<file path="config.mk">
export PLATFORM = asap7
export DESIGN_NAME = mem_port_arbiter
export DESIGN_NICKNAME = d
export VERILOG_FILES = /design/src/rtl/mem_port_arbiter.sv
export SDC_FILE = /design/constraint.sdc
export NUM_CORES = 1
export LEC_CHECK = 0
export ABC_CLOCK_PERIOD_IN_PS = 760
export BUFFER_PORTS_ARGS = -buffer_cell BUFx2_ASAP7_75t_R
export CORE_ASPECT_RATIO = 0.8
export CORE_MARGIN = 2
export CORE_UTILIZATION = 40
export CORNER = TC
export CTS_BUF_LIST = BUFx2_ASAP7_75t_R
export CTS_CLUSTER_SIZE = 24
export DETAILED_ROUTE_END_ITERATION = 10
export PLACE_DENSITY = 0.76
export SLEW_MARGIN = 20
export SYNTH_ARGS = -nofsm -noshare
export SYNTH_HDL_FRONTEND = slang
export SYNTH_SLANG_ARGS = --single-unit
</file>
<file path="constraint.sdc">
# times in ps, capacitances in fF
create_clock -name clk -period 760 [get_ports clk]
set_input_delay 76 -clock clk [delete_from_list [all_inputs] [get_ports clk]]
set_output_delay 76 -clock clk [all_outputs]
set_load 3 [all_outputs]
</file>
<file path="src/rtl/mem_port_arbiter.sv">
// Round-robin arbiter sharing one single-port memory between instruction fetch and data access.
// Each transfer is sequenced IDLE -> ACCESS (WAIT_CYCLES) -> DONE with a one-cycle ack.
module mem_port_arbiter #(
    parameter int unsigned ADDR_W      = 16,
    parameter int unsigned DATA_W      = 16,
    parameter int unsigned WAIT_CYCLES = 2
) (
    input  logic              clk,
    input  logic              rst,
    input  logic              if_req,
    input  logic [ADDR_W-1:0] if_addr,
    output logic [DATA_W-1:0] if_rdata,
    output logic              if_ack,
    output logic              if_stall,
    input  logic              d_req,
    input  logic              d_we,
    input  logic [ADDR_W-1:0] d_addr,
    input  logic [DATA_W-1:0] d_wdata,
    output logic [DATA_W-1:0] d_rdata,
    output logic              d_ack,
    output logic              d_stall,
    output logic              mem_ce,
    output logic              mem_we,
    output logic [ADDR_W-1:0] mem_addr,
    output logic [DATA_W-1:0] mem_wdata,
    input  logic [DATA_W-1:0] mem_rdata
);

    localparam int unsigned CNT_W = 4;

    typedef enum logic [1:0] {
        IDLE   = 2'd0,
        ACCESS = 2'd1,
        DONE   = 2'd2
    } state_t;

    state_t            state, state_n;
    logic [CNT_W-1:0]  cnt, cnt_n;
    logic              grant_data, grant_data_n;
    logic              last_data, last_data_n;
    logic              we_l, we_l_n;
    logic [ADDR_W-1:0] mem_addr_n;
    logic [DATA_W-1:0] mem_wdata_n;
    logic [DATA_W-1:0] if_rdata_n, d_rdata_n;
    logic              mem_ce_n, mem_we_n, if_ack_n, d_ack_n;
    logic              pick_data;

    // Data wins when it is the only requester, or on contention when instruction went last.
    assign pick_data = d_req & (~if_req | ~last_data);

    always_comb begin
        state_n      = state;
        cnt_n        = cnt;
        grant_data_n = grant_data;
        last_data_n  = last_data;
        we_l_n       = we_l;
        mem_addr_n   = mem_addr;
        mem_wdata_n  = mem_wdata;
        if_rdata_n   = if_rdata;
        d_rdata_n    = d_rdata;

        case (state)
            IDLE: begin
                if (if_req || d_req) begin
                    grant_data_n = pick_data;
                    last_data_n  = pick_data;
                    mem_addr_n   = pick_data ? d_addr : if_addr;
                    we_l_n       = pick_data & d_we;
                    if (pick_data) begin
                        mem_wdata_n = d_wdata;
                    end
                    cnt_n   = CNT_W'(WAIT_CYCLES - 1);
                    state_n = ACCESS;
                end
            end
            ACCESS: begin
                if (cnt != '0) begin
                    cnt_n = cnt - CNT_W'(1);
                end else begin
                    if (!grant_data) begin
                        if_rdata_n = mem_rdata;
                    end else if (!we_l) begin
                        d_rdata_n = mem_rdata;
                    end
                    state_n = DONE;
                end
            end
            DONE: begin
                state_n = IDLE;
            end
            default: begin
                state_n = IDLE;
            end
        endcase

        // Strobes are registered from the next state so they line up with it.
        mem_ce_n = (state_n == ACCESS);
        mem_we_n = (state_n == ACCESS) & we_l_n;
        if_ack_n = (state_n == DONE) & ~grant_data_n;
        d_ack_n  = (state_n == DONE) & grant_data_n;
    end

    always_ff @(posedge clk or negedge rst) begin
        if (!rst) begin
            state      <= IDLE;
            cnt        <= '0;
            grant_data <= 1'b0;
            last_data  <= 1'b0;
            we_l       <= 1'b0;
            mem_addr   <= '0;
            mem_wdata  <= '0;
            if_rdata   <= '0;
            d_rdata    <= '0;
            mem_ce     <= 1'b0;
            mem_we     <= 1'b0;
            if_ack     <= 1'b0;
            d_ack      <= 1'b0;
        end else begin
            state      <= state_n;
            cnt        <= cnt_n;
            grant_data <= grant_data_n;
            last_data  <= last_data_n;
            we_l       <= we_l_n;
            mem_addr   <= mem_addr_n;
            mem_wdata  <= mem_wdata_n;
            if_rdata   <= if_rdata_n;
            d_rdata    <= d_rdata_n;
            mem_ce     <= mem_ce_n;
            mem_we     <= mem_we_n;
            if_ack     <= if_ack_n;
            d_ack      <= d_ack_n;
        end
    end

    assign if_stall = if_req & ~if_ack;
    assign d_stall  = d_req & ~d_ack;

endmodule

</file>
==> reports/metrics.csv, run 1 <==
stage;metric;value;unit
synth;leading area contributor after synthesis;DFFASRHQNx1;
min_path;Hold WC Path Type;input port to async pin;
route;total iterations of the first detailed-routing run;3;
clock_tree;TritonCTS clock tree;done;
grt;vias in the first global route;3809;
die;chip width;16.7;um
die;die area;236;um2
place;Setup WS pre-CTS;468;ps
route;vias per cell;6.14;
sta;RSZ-0062 raised after global routing;no;
setup_path;path depth of the worst reg2reg path;4;
power_and_ir_drop;Comb power frac;0.533;
clock_tree;Root Buffer;BUFx2;
sta;Slew Viols, Final;0;
clock_tree;Clk Latency, worst-skew pair;66;ps
route;Routed Antenna Nets;0;
run_status;outcome;completed;
synth;Netlist cell types;28;
place;HPWL Detailed;1030;um
route;DRC violation count after routing;0;
power_and_ir_drop;power consumption;0.000604;W
grt;total congestion overflow;0;
sta;post-route minimum period;297;ps
synth;post-synthesis register bit count;76;
cells_and_area;commonest cells after routing, fill and taps aside;BUFx2, INVx1, DFFASRHQNx1, TIEHIx1, AO21x1;
clock_tree;Clock Sinks;76;
cells_and_area;Non-Filler Instances;636;
synth;Mean Syn Cell Area;0.147;um2
die;DIE HEIGHT;14.1;um
power_and_ir_drop;P per Cell Area;8970;mW/mm2
place;IO Port Bufs;138;
die;boundary pin count;139;
setup_path;maximum fanout along the worst path;17;
place;RD Place Congestion;0.581;
power_and_ir_drop;NetSw;0.000246;W
power_and_ir_drop;worst ir drop on vdd;1.79;mV
cells_and_area;design area;67.4;um2
die;Initial Utilization;0.420;
setup_path;Crit path arrival time;347;ps
route;Total Wirelength;1310;um
sta;Peak Freq;3370;MHz
setup_path;Crit. End Element;flip-flop;
sta;Max Clock Skew;6.54;ps
power_and_ir_drop;switching part of the total;0.407;
synth;post-synthesis sequential area ratio;0.561;
sta;Least-Margin Pin Slew;152;ps
route;DRT iter0 DRCs;183;
sta;setup_tns;0;ps
cells_and_area;share of layout cells above drive strength 1;0.413;
setup_path;CP max-delay cell;OR5x1;
sta;Finish-stage setup viols;0;
setup_path;r2r endpoint;if_rdata[0];
synth;Post-Syn Area;51.4;um2
synth;post-synth top area share;0.561;
setup_path;worst reg-to-reg setup slack;463;ps
power_and_ir_drop;internal power;0.000358;W
die;FP Rows;36;
clock_tree;Post-CTS Resized;0;
cells_and_area;ant diodes;0;
clock_tree;Setup Buffers After CTS;0;
setup_path;WS Path Type;flip-flop to flip-flop;
cells_and_area;Post-layout nets;628;
clock_tree;H-tree depth;3;
sta;fin crit share;0.391;
power_and_ir_drop;share of power burned in registers;0.365;
sta;Max-slew headroom;0.524;
grt;largest net degree at the start of global routing;77;
place;Cell Count Post-Placement;618;
setup_path;Worst Setup Start Kind;flip-flop;
setup_path;Worst R2R Start;state[1];
clock_tree;Post-CTS Hold Buffers;0;
sta;final setup margin;463;ps
cells_and_area;commonest non-fill, non-tap cell in the layout;BUFx2;
clock_tree;total CTS buffers;9;
run;maxcap violations;0;
clock_tree;clock transition at the registers of the reported paths;42;ps
synth;Post-Synthesis Cells;350;
cells_and_area;Area growth syn-to-layout;31.1;%
route;via count;3906;
power_and_ir_drop;clock power share;0.102;
place;Area after DPL;65.2;um2
sta;final hold violation count;0;
setup_path;Cell Chain, Critical Path;INVx1 -> OR5x1 -> INVx3 -> OA21x2;
setup_path;critical path data required time;810;ps
die;core area;122;um2
setup_path;slowest stage delay, CP;93;ps
power_and_ir_drop;Lkg Pwr;42.7;nW
route;wire length per cell;2.06;um
grt;GRT Overall Usage;0.0671;
synth;top cells by area, synth;DFFASRHQNx1, AO21x1, INVx1, AND2x2, AND3x1;
grt;global-route wire length before repair;2010;um
synth;warnings from Yosys;1;
clock_tree;Clock Path Buffers;2;
cell type report:
cell class / instances / area (um2)
Multi-Input combinational cell: 177 / 17.4
Timing Repair Buffer: 141 / 10.8
Fill cell: 646 / 54.9
Clock buffer: 9 / 0.656
Tap cell: 72 / 2.10
Sequential cell: 76 / 28.8
Tie cell: 76 / 3.32
Clock inverter: 7 / 0.831
Inverter: 78 / 3.46
flip-flops by register name (all words and copies together) (netlist names):
register    cells
d_rdata        16
if_rdata       16
mem_addr       16
mem_wdata      16
cnt             4
state           2
d_ack           1
grant_data      1
if_ack          1
last_data       1
mem_we          1
we_l            1
through the flow:
step                utilization  hold WS, ps
floorplan                     -         54.8
global route              0.551         7.61
CTS                       0.546         20.5
global placement          0.533         60.3
finish                    0.551         13.6
detailed placement        0.533         61.3
layer usage:
layer	wire length (um)	vias up	track usage
M7	0	-	0
M5	99	0	0.0305
M2	462	2051	0.137
M6	0	0	0
M4	201	88	0.0482
M1	-	1459	-
M3	546	308	0.118
cell usage after synthesis (all sizes together):
cell type / instances
BUF: 18
AO21: 65
OR2: 1
NOR2: 1
OR5: 1
AO211: 1
DFFASRHQN: 76
OR3: 2
NAND2: 6
AND5: 1
AO32: 2
AND3: 34
OAI21: 2
AND4: 1
INV: 78
OA22: 16
OAI22: 1
AND2: 36
OA21: 6
TIEHI: 1
AOI211: 1
logic make-up after synthesis:
family	count (synthesis)	synth area share
buffers and inverters	96	0.100
other	1	0.000851
flip-flops	76	0.561
AO/OA/AOI/OAI	94	0.191
AND/OR/NAND/NOR	83	0.148
worst max-delay path: cells and delay by family, from the launching register on:
kind,cells,cell delay [ps]
buffers and inverters,2,70
and+or+nand+nor,1,93
DFF,1,84
AOI/OAI and AO/OA,1,32
power by group through the flow:
stage               clock network, W  logic [W]  registers, W
global placement                   0   0.000319      0.000224
global route               0.0000674   0.000339      0.000224
floorplan                          0   0.000246      0.000219
detailed placement                 0   0.000323      0.000225
CTS                        0.0000633   0.000324      0.000221
finish                     0.0000618   0.000322      0.000220
worst max-delay path by stage:
stage	startpoint	endpoint	slack, ps
2_1_floorplan	cnt[0]	d_rdata[10]	512
3_3_place_gp	state[1]	if_rdata[0]	476
3_5_place_dp	state[1]	if_rdata[0]	468
4_1_cts	state[1]	if_rdata[0]	461
5_1_grt	state[1]	if_rdata[0]	451
6_report	state[1]	if_rdata[0]	463
Power figures use the tool's default switching activity.
==> run 2, diff against run 1 <==
--- a/config.mk
+++ b/config.mk
@@ -5,7 +5,7 @@
 export SDC_FILE = /design/constraint.sdc
 export NUM_CORES = 1
 export LEC_CHECK = 0
-export ABC_CLOCK_PERIOD_IN_PS = 760
+export ABC_CLOCK_PERIOD_IN_PS = 280
 export BUFFER_PORTS_ARGS = -buffer_cell BUFx2_ASAP7_75t_R
 export CORE_ASPECT_RATIO = 0.8
 export CORE_MARGIN = 2
==> constraint.sdc (replaced) <==
# times in ps, capacitances in fF
create_clock -name clk -period 280 [get_ports clk]
set_input_delay 28 -clock clk [delete_from_list [all_inputs] [get_ports clk]]
set_output_delay 28 -clock clk [all_outputs]
set_load 3 [all_outputs]
==> run 2 against run 1 <==
Core utilization up 6.3 points. Clock power rose to 2.7 times the previous value. Non-clock buffer count up 110. Total power rose to 2.9 times the previous value. Largest power group unchanged. Die area unchanged. Largest cell class unchanged.
==> reports/metrics.csv, run 2 (synthesis results as in run 1) <==
stage;metric;value;unit
die;core area;122;um2
setup_path;r2r endpoint;d_rdata[10];
cells_and_area;ant diodes;0;
grt;M3 Track Usage GR;0.140;
sta;Slew Viols, Final;0;
route;vias per cell;6.00;
cells_and_area;Area growth syn-to-layout;46.0;%
grt;M4 GRT Util;0.0464;
setup_path;CP max-delay cell;DFFASRHQNx1;
die;boundary pin count;139;
grt;global-route wire length before repair;2180;um
min_path;Hold WC Path Type;input port to flip-flop;
clock_tree;Clock Path Buffers;2;
clock_tree;Clock Sinks;76;
setup_path;crit path launch;cnt[1];
die;DIE HEIGHT;14.1;um
die;Initial Utilization;0.420;
setup_path;slowest stage delay, CP;78;ps
grt;vias in the first global route;4186;
cells_and_area;Filler cells;621;
route;DRC violation count after routing;0;
place;RD Place Congestion;0.572;
place;Cell Count Post-Placement;624;
setup_path;path depth of the worst reg2reg path;4;
power_and_ir_drop;Lkg Pwr;49.9;nW
clock_tree;Post-CTS Resized;0;
grt;largest net degree at the start of global routing;52;
sta;Max-slew headroom;0.614;
setup_path;WS Path Type;flip-flop to flip-flop;
die;die area;236;um2
setup_path;worst reg-to-reg setup slack;10;ps
sta;Peak Freq;3700;MHz
sta;post-route minimum period;270;ps
grt;GR peak layer;M2;
die;FP Rows;36;
sta;fin crit share;0.966;
route;wire length per cell;1.95;um
place;IO Port Bufs;138;
cells_and_area;commonest non-fill, non-tap cell in the layout;BUFx2;
setup_path;Worst Setup Start Kind;flip-flop;
cells_and_area;share of layout cells above drive strength 1;0.509;
route;via count;4476;
setup_path;Cell Chain, Critical Path;AND3x2 -> AND5x2 -> NAND2x2 -> AO21x2;
power_and_ir_drop;worst ir drop on vdd;4.70;mV
setup_path;CP Buf/Inv Count;0;
setup_path;CP Depth;4;
clock_tree;total CTS buffers;9;
route;Routed Antenna Nets;0;
setup_path;critical path's top delay family;simple AND/OR/NAND/NOR gates;
place;HPWL Detailed;1050;um
clock_tree;Clk Latency, worst-skew pair;68;ps
setup_path;Crit. End Element;flip-flop;
setup_path;Worst R2R Start;cnt[1];
route;total iterations of the first detailed-routing run;4;
cells_and_area;final core occ;0.613;
sta;Finish-stage setup viols;0;
run;maxcap violations;0;
grt;total congestion overflow;0;
run_status;outcome;completed;
grt;M2 Use GR;0.142;
cells_and_area;Post-layout nets;738;
sta;RSZ-0062 raised after global routing;no;
sta;Least-Margin Pin Slew;123;ps
grt;GRT Overall Usage;0.0725;
clock_tree;H-tree depth;3;
setup_path;Crit path arrival time;333;ps
setup_path;maximum fanout along the worst path;18;
power_and_ir_drop;P per Cell Area;23000;mW/mm2
sta;Max Clock Skew;8.64;ps
cells_and_area;commonest cells after routing, fill and taps aside;BUFx2, INVx1, DFFASRHQNx1, TIEHIx1, AO21x1;
clock_tree;TritonCTS clock tree;done;
clock_tree;clock transition at the registers of the reported paths;38;ps
sta;setup_tns;0;ps
sta;final hold violation count;0;
die;chip width;16.7;um
setup_path;critical path data required time;343;ps
clock_tree;Root Buffer;BUFx2;
cells_and_area;Non-Filler Instances;746;
route;Total Wirelength;1450;um
route;DRT iter0 DRCs;95;
setup_path;worst setup path endpoint;d_rdata[10];
==> run 2: repair_timing <==
action	4_1_cts	5_1_grt
hold endpoints to repair	91	15
setup endpoints to repair	0	0
setup buffers	0	0
hold buffers	91	15
==> run 2: worst register-to-register path, stage delays in order (launching register included) <==
cell and delay (ps):
DFFASRHQNx1 78, AND3x2 42, AND5x2 70, NAND2x2 41
AO21x2 36
==> run 2: per-stage QoR <==
| step | area [um2] | hold WS, ps | setup slack (ps) | power [W] |
|---|---|---|---|---|
| 2_1_floorplan | 54.7 | 6.84 | 31.7 | 0.00126 |
| 3_3_place_gp | 65.9 | 49.1 | 18.5 | 0.00149 |
| 3_5_place_dp | 65.9 | 49.6 | 13.5 | 0.00150 |
| 4_1_cts | 73.9 | 0.612 | 8.85 | 0.00173 |
| 5_1_grt | 75.0 | 0.414 | 2.84 | 0.00179 |
| 6_report | 75.0 | 5.47 | 9.51 | 0.00172 |
==> run 2: per-layer routing <==
| layer | share of wire | routed length [um] | vias up |
|---|---|---|---|
| M3 | 0.46 | 666 | 337 |
| M7 | 0 | 0 | - |
| M5 | 0.065 | 94 | 0 |
| M2 | 0.34 | 493 | 2380 |
| M1 | - | - | 1679 |
| M4 | 0.14 | 198 | 80 |
| M6 | 0 | 0 | 0 |
==> run 2: area by class of cell <==
class,instances,area [um2],area share
tap,72,2.10,0.0280
tie,76,3.32,0.0443
timing repair buffer,251,18.5,0.247
clock inverter,6,0.685,0.00914
sequential,76,28.8,0.384
inverter,78,3.46,0.0461
clock buffer,10,0.729,0.00972
multi-input combinational,177,17.4,0.232
==> run 2: power by group <==
group	leakage (nW)	switching (W)	total [W]	internal [W]
logic	35.6	0.000509	0.000970	0.000461
clock network	1.21	0.000118	0.000164	0.0000451
registers	13.1	0.0000615	0.000591	0.000530
total	49.9	0.000689	0.00172	0.00104
==> run 2: worst min path at each step <==
stage	to	cells past startpoint	slack (ps)	from
finish	mem_wdata[4]	4	5	d_wdata[4]
global route	mem_wdata[4]	4	0.4	d_wdata[4]
CTS	mem_wdata[6]	4	0.6	d_wdata[6]
detailed placement	if_rdata[12]	1	50	rst
global placement	if_rdata[12]	1	49	rst
floorplan	cnt[0]	0	7	rst
==> run 3, diff against run 2 <==
--- a/config.mk
+++ b/config.mk
@@ -5,10 +5,9 @@
 export SDC_FILE = /design/constraint.sdc
 export NUM_CORES = 1
 export LEC_CHECK = 0
-export ABC_CLOCK_PERIOD_IN_PS = 280
+export ABC_CLOCK_PERIOD_IN_PS = 350
 export BUFFER_PORTS_ARGS = -buffer_cell BUFx2_ASAP7_75t_R
 export CORE_ASPECT_RATIO = 0.8
-export CORE_MARGIN = 2
 export CORE_UTILIZATION = 40
 export CORNER = TC
 export CTS_BUF_LIST = BUFx2_ASAP7_75t_R
==> constraint.sdc (replaced) <==
# times in ps, capacitances in fF
create_clock -name clk -period 350 [get_ports clk]
set_input_delay 35 -clock clk [delete_from_list [all_inputs] [get_ports clk]]
set_output_delay 35 -clock clk [all_outputs]
set_load 3 [all_outputs]
==> run 3 against run 2 <==
Flip-flop and latch count did not move. Clock skew decreased by 2.1 ps. Setup slack better by 60 ps. Total power fell by 24%. Non-clock buffer count decreased by 53. Global-route usage is 0.91 points higher. Cell count down 6.8%. Hold slack got worse by 2.2 ps. Fmax fell by 3.6%. Sequential power fell by 19%. Critical endpoint is now mem_addr[0]. Largest cell class unchanged. Highest routed layer unchanged.
==> reports/metrics.csv, run 3 (synthesis results as in run 1) <==
stage;metric;value;unit
setup_path;Crit path arrival time;330;ps
sta;setup_tns;0;ps
setup_path;crit-path most repeated cell;AO21x1;
route;Routed Antenna Nets;0;
setup_path;maximum fanout along the worst path;19;
setup_path;Crit. End Element;flip-flop;
setup_path;Worst Setup Start Kind;flip-flop;
place;RD Place Congestion;0.570;
die;die area;178;um2
setup_path;CP Buf/Inv Count;1;
clock_tree;H-tree depth;3;
power_and_ir_drop;power consumption;0.00130;W
die;Initial Utilization;0.407;
route;total iterations of the first detailed-routing run;3;
grt;total congestion overflow;0;
route;wire length per cell;1.72;um
min_path;Hold WC Path Type;input port to async pin;
die;FP Rows;37;
die;core area;126;um2
cells_and_area;Multi-input gate area;17.4;um2
cells_and_area;ant diodes;0;
route;Total Wirelength;1200;um
place;IO Port Bufs;138;
setup_path;path depth of the worst reg2reg path;5;
clock_tree;Clk Latency, worst-skew pair;65;ps
setup_path;Worst R2R Start;state[0];
die;chip width;14.7;um
setup_path;critical path data required time;400;ps
sta;Slew Viols, Final;0;
grt;global-route wire length before repair;1870;um
sta;post-route minimum period;281;ps
grt;GRT Overall Usage;0.0816;
route;DRT iter0 DRCs;82;
cells_and_area;Filler cells;638;
sta;Peak Freq;3560;MHz
clock_tree;Post-CTS Resized;0;
die;boundary pin count;139;
cells_and_area;share of layout cells above drive strength 1;0.467;
setup_path;WS Path Type;flip-flop to flip-flop;
setup_path;CP max-delay cell;DFFASRHQNx1;
sta;final hold violation count;0;
sta;RSZ-0062 raised after global routing;no;
cells_and_area;Register Area;28.8;um2
setup_path;crit path launch;state[0];
clock_tree;Clock Path Buffers;2;
power_and_ir_drop;P per Cell Area;18400;mW/mm2
route;M4 wire length;186;um
clock_tree;total CTS buffers;9;
sta;Finish-stage setup viols;0;
route;M3 wire length;498;um
cells_and_area;final core occ;0.561;
power_and_ir_drop;worst ir drop on vdd;4.07;mV
sta;Least-Margin Pin Slew;153;ps
sta;Max-slew headroom;0.523;
clock_tree;Setup Buffers After CTS;0;
cells_and_area;Post-layout nets;685;
route;vias per cell;6.03;
setup_path;r2r endpoint;mem_addr[0];
setup_path;Cell Chain, Critical Path;NAND2x1 -> AO21x1 -> AO21x1 -> OA22x2 -> BUFx2;
cells_and_area;Area growth syn-to-layout;37.7;%
setup_path;worst reg-to-reg setup slack;69;ps
clock_tree;clock transition at the registers of the reported paths;38;ps
setup_path;critical path's top delay family;compound AO/OA/AOI/OAI gates;
cells_and_area;commonest non-fill, non-tap cell in the layout;BUFx2;
place;Cell Count Post-Placement;621;
run;maxcap violations;0;
place;HPWL Detailed;883;um
clock_tree;TritonCTS clock tree;done;
grt;vias in the first global route;3821;
clock_tree;Clock Sinks;76;
cells_and_area;Non-Filler Instances;695;
route;DRC violation count after routing;0;
die;DIE HEIGHT;12.1;um
route;via count;4189;
route;wl on M2;468;um
grt;largest net degree at the start of global routing;45;
sta;fin crit share;0.802;
setup_path;slowest stage delay, CP;86;ps
power_and_ir_drop;Lkg Pwr;45.6;nW
sta;Max Clock Skew;6.55;ps
clock_tree;Root Buffer;BUFx2;
cells_and_area;commonest cells after routing, fill and taps aside;BUFx2, INVx1, DFFASRHQNx1, TIEHIx1, AO21x1;
run_status;outcome;completed;
==> run 3: changes by cell type in the layout (fill, tap and decap cells not counted), sizes merged <==
cell and change:
INV +2, CKINVDC -1, BUF -54
==> run 3: worst max path at each step <==
stage                              to  slack [ps]  cells after the start
final                     mem_addr[0]          69                      5
after floorplan           d_rdata[10]         102                      5
after global routing      mem_addr[0]          61                      5
after CTS                      mem_we          70                      4
after detailed placement       mem_we          80                      4
after global placement         mem_we          84                      4
==> run 3: metal layers <==
| metal | vias to the layer above | track usage | part of all wire |
|---|---|---|---|
| M7 | - | 0 | 0 |
| M6 | 0 | 0 | 0 |
| M5 | 0 | 0.0216 | 0.035 |
| M4 | 55 | 0.0436 | 0.16 |
| M3 | 359 | 0.138 | 0.42 |
| M2 | 2202 | 0.204 | 0.39 |
| M1 | 1573 | - | - |
==> run 3: report_power, final <==
group	switching, W	internal (W)	total, W
combinational	0.000380	0.000327	0.000707
clock	0.0000883	0.0000319	0.000120
sequential	0.0000537	0.000424	0.000478
total	0.000522	0.000783	0.00130
==> run 3: timing repair <==
item,CTS,global route
setup endpoints to repair,0,0
hold endpoints to repair,80,22
hold buffers,35,23
==> run 3: final cells by class <==
type	instances	area share
clock buffers	9	0.00927
clock inverters	7	0.00639
inverters	78	0.0488
multi-input cells	177	0.246
flip-flops and latches	76	0.407
well taps	74	0.0305
tie cells	76	0.0470
repair buffers	198	0.205
==> run 3: metrics by stage <==
stage / hold WS [ps] / setup WS, ps / cell area (um2)
global placement: 60.3 / 84.4 / 65.4
floorplan: 13.8 / 102 / 54.7
CTS: 0.140 / 69.5 / 69.1
detailed placement: 61.1 / 80.5 / 65.4
finish: 3.28 / 69.3 / 70.8
global route: 0.201 / 61.4 / 70.8
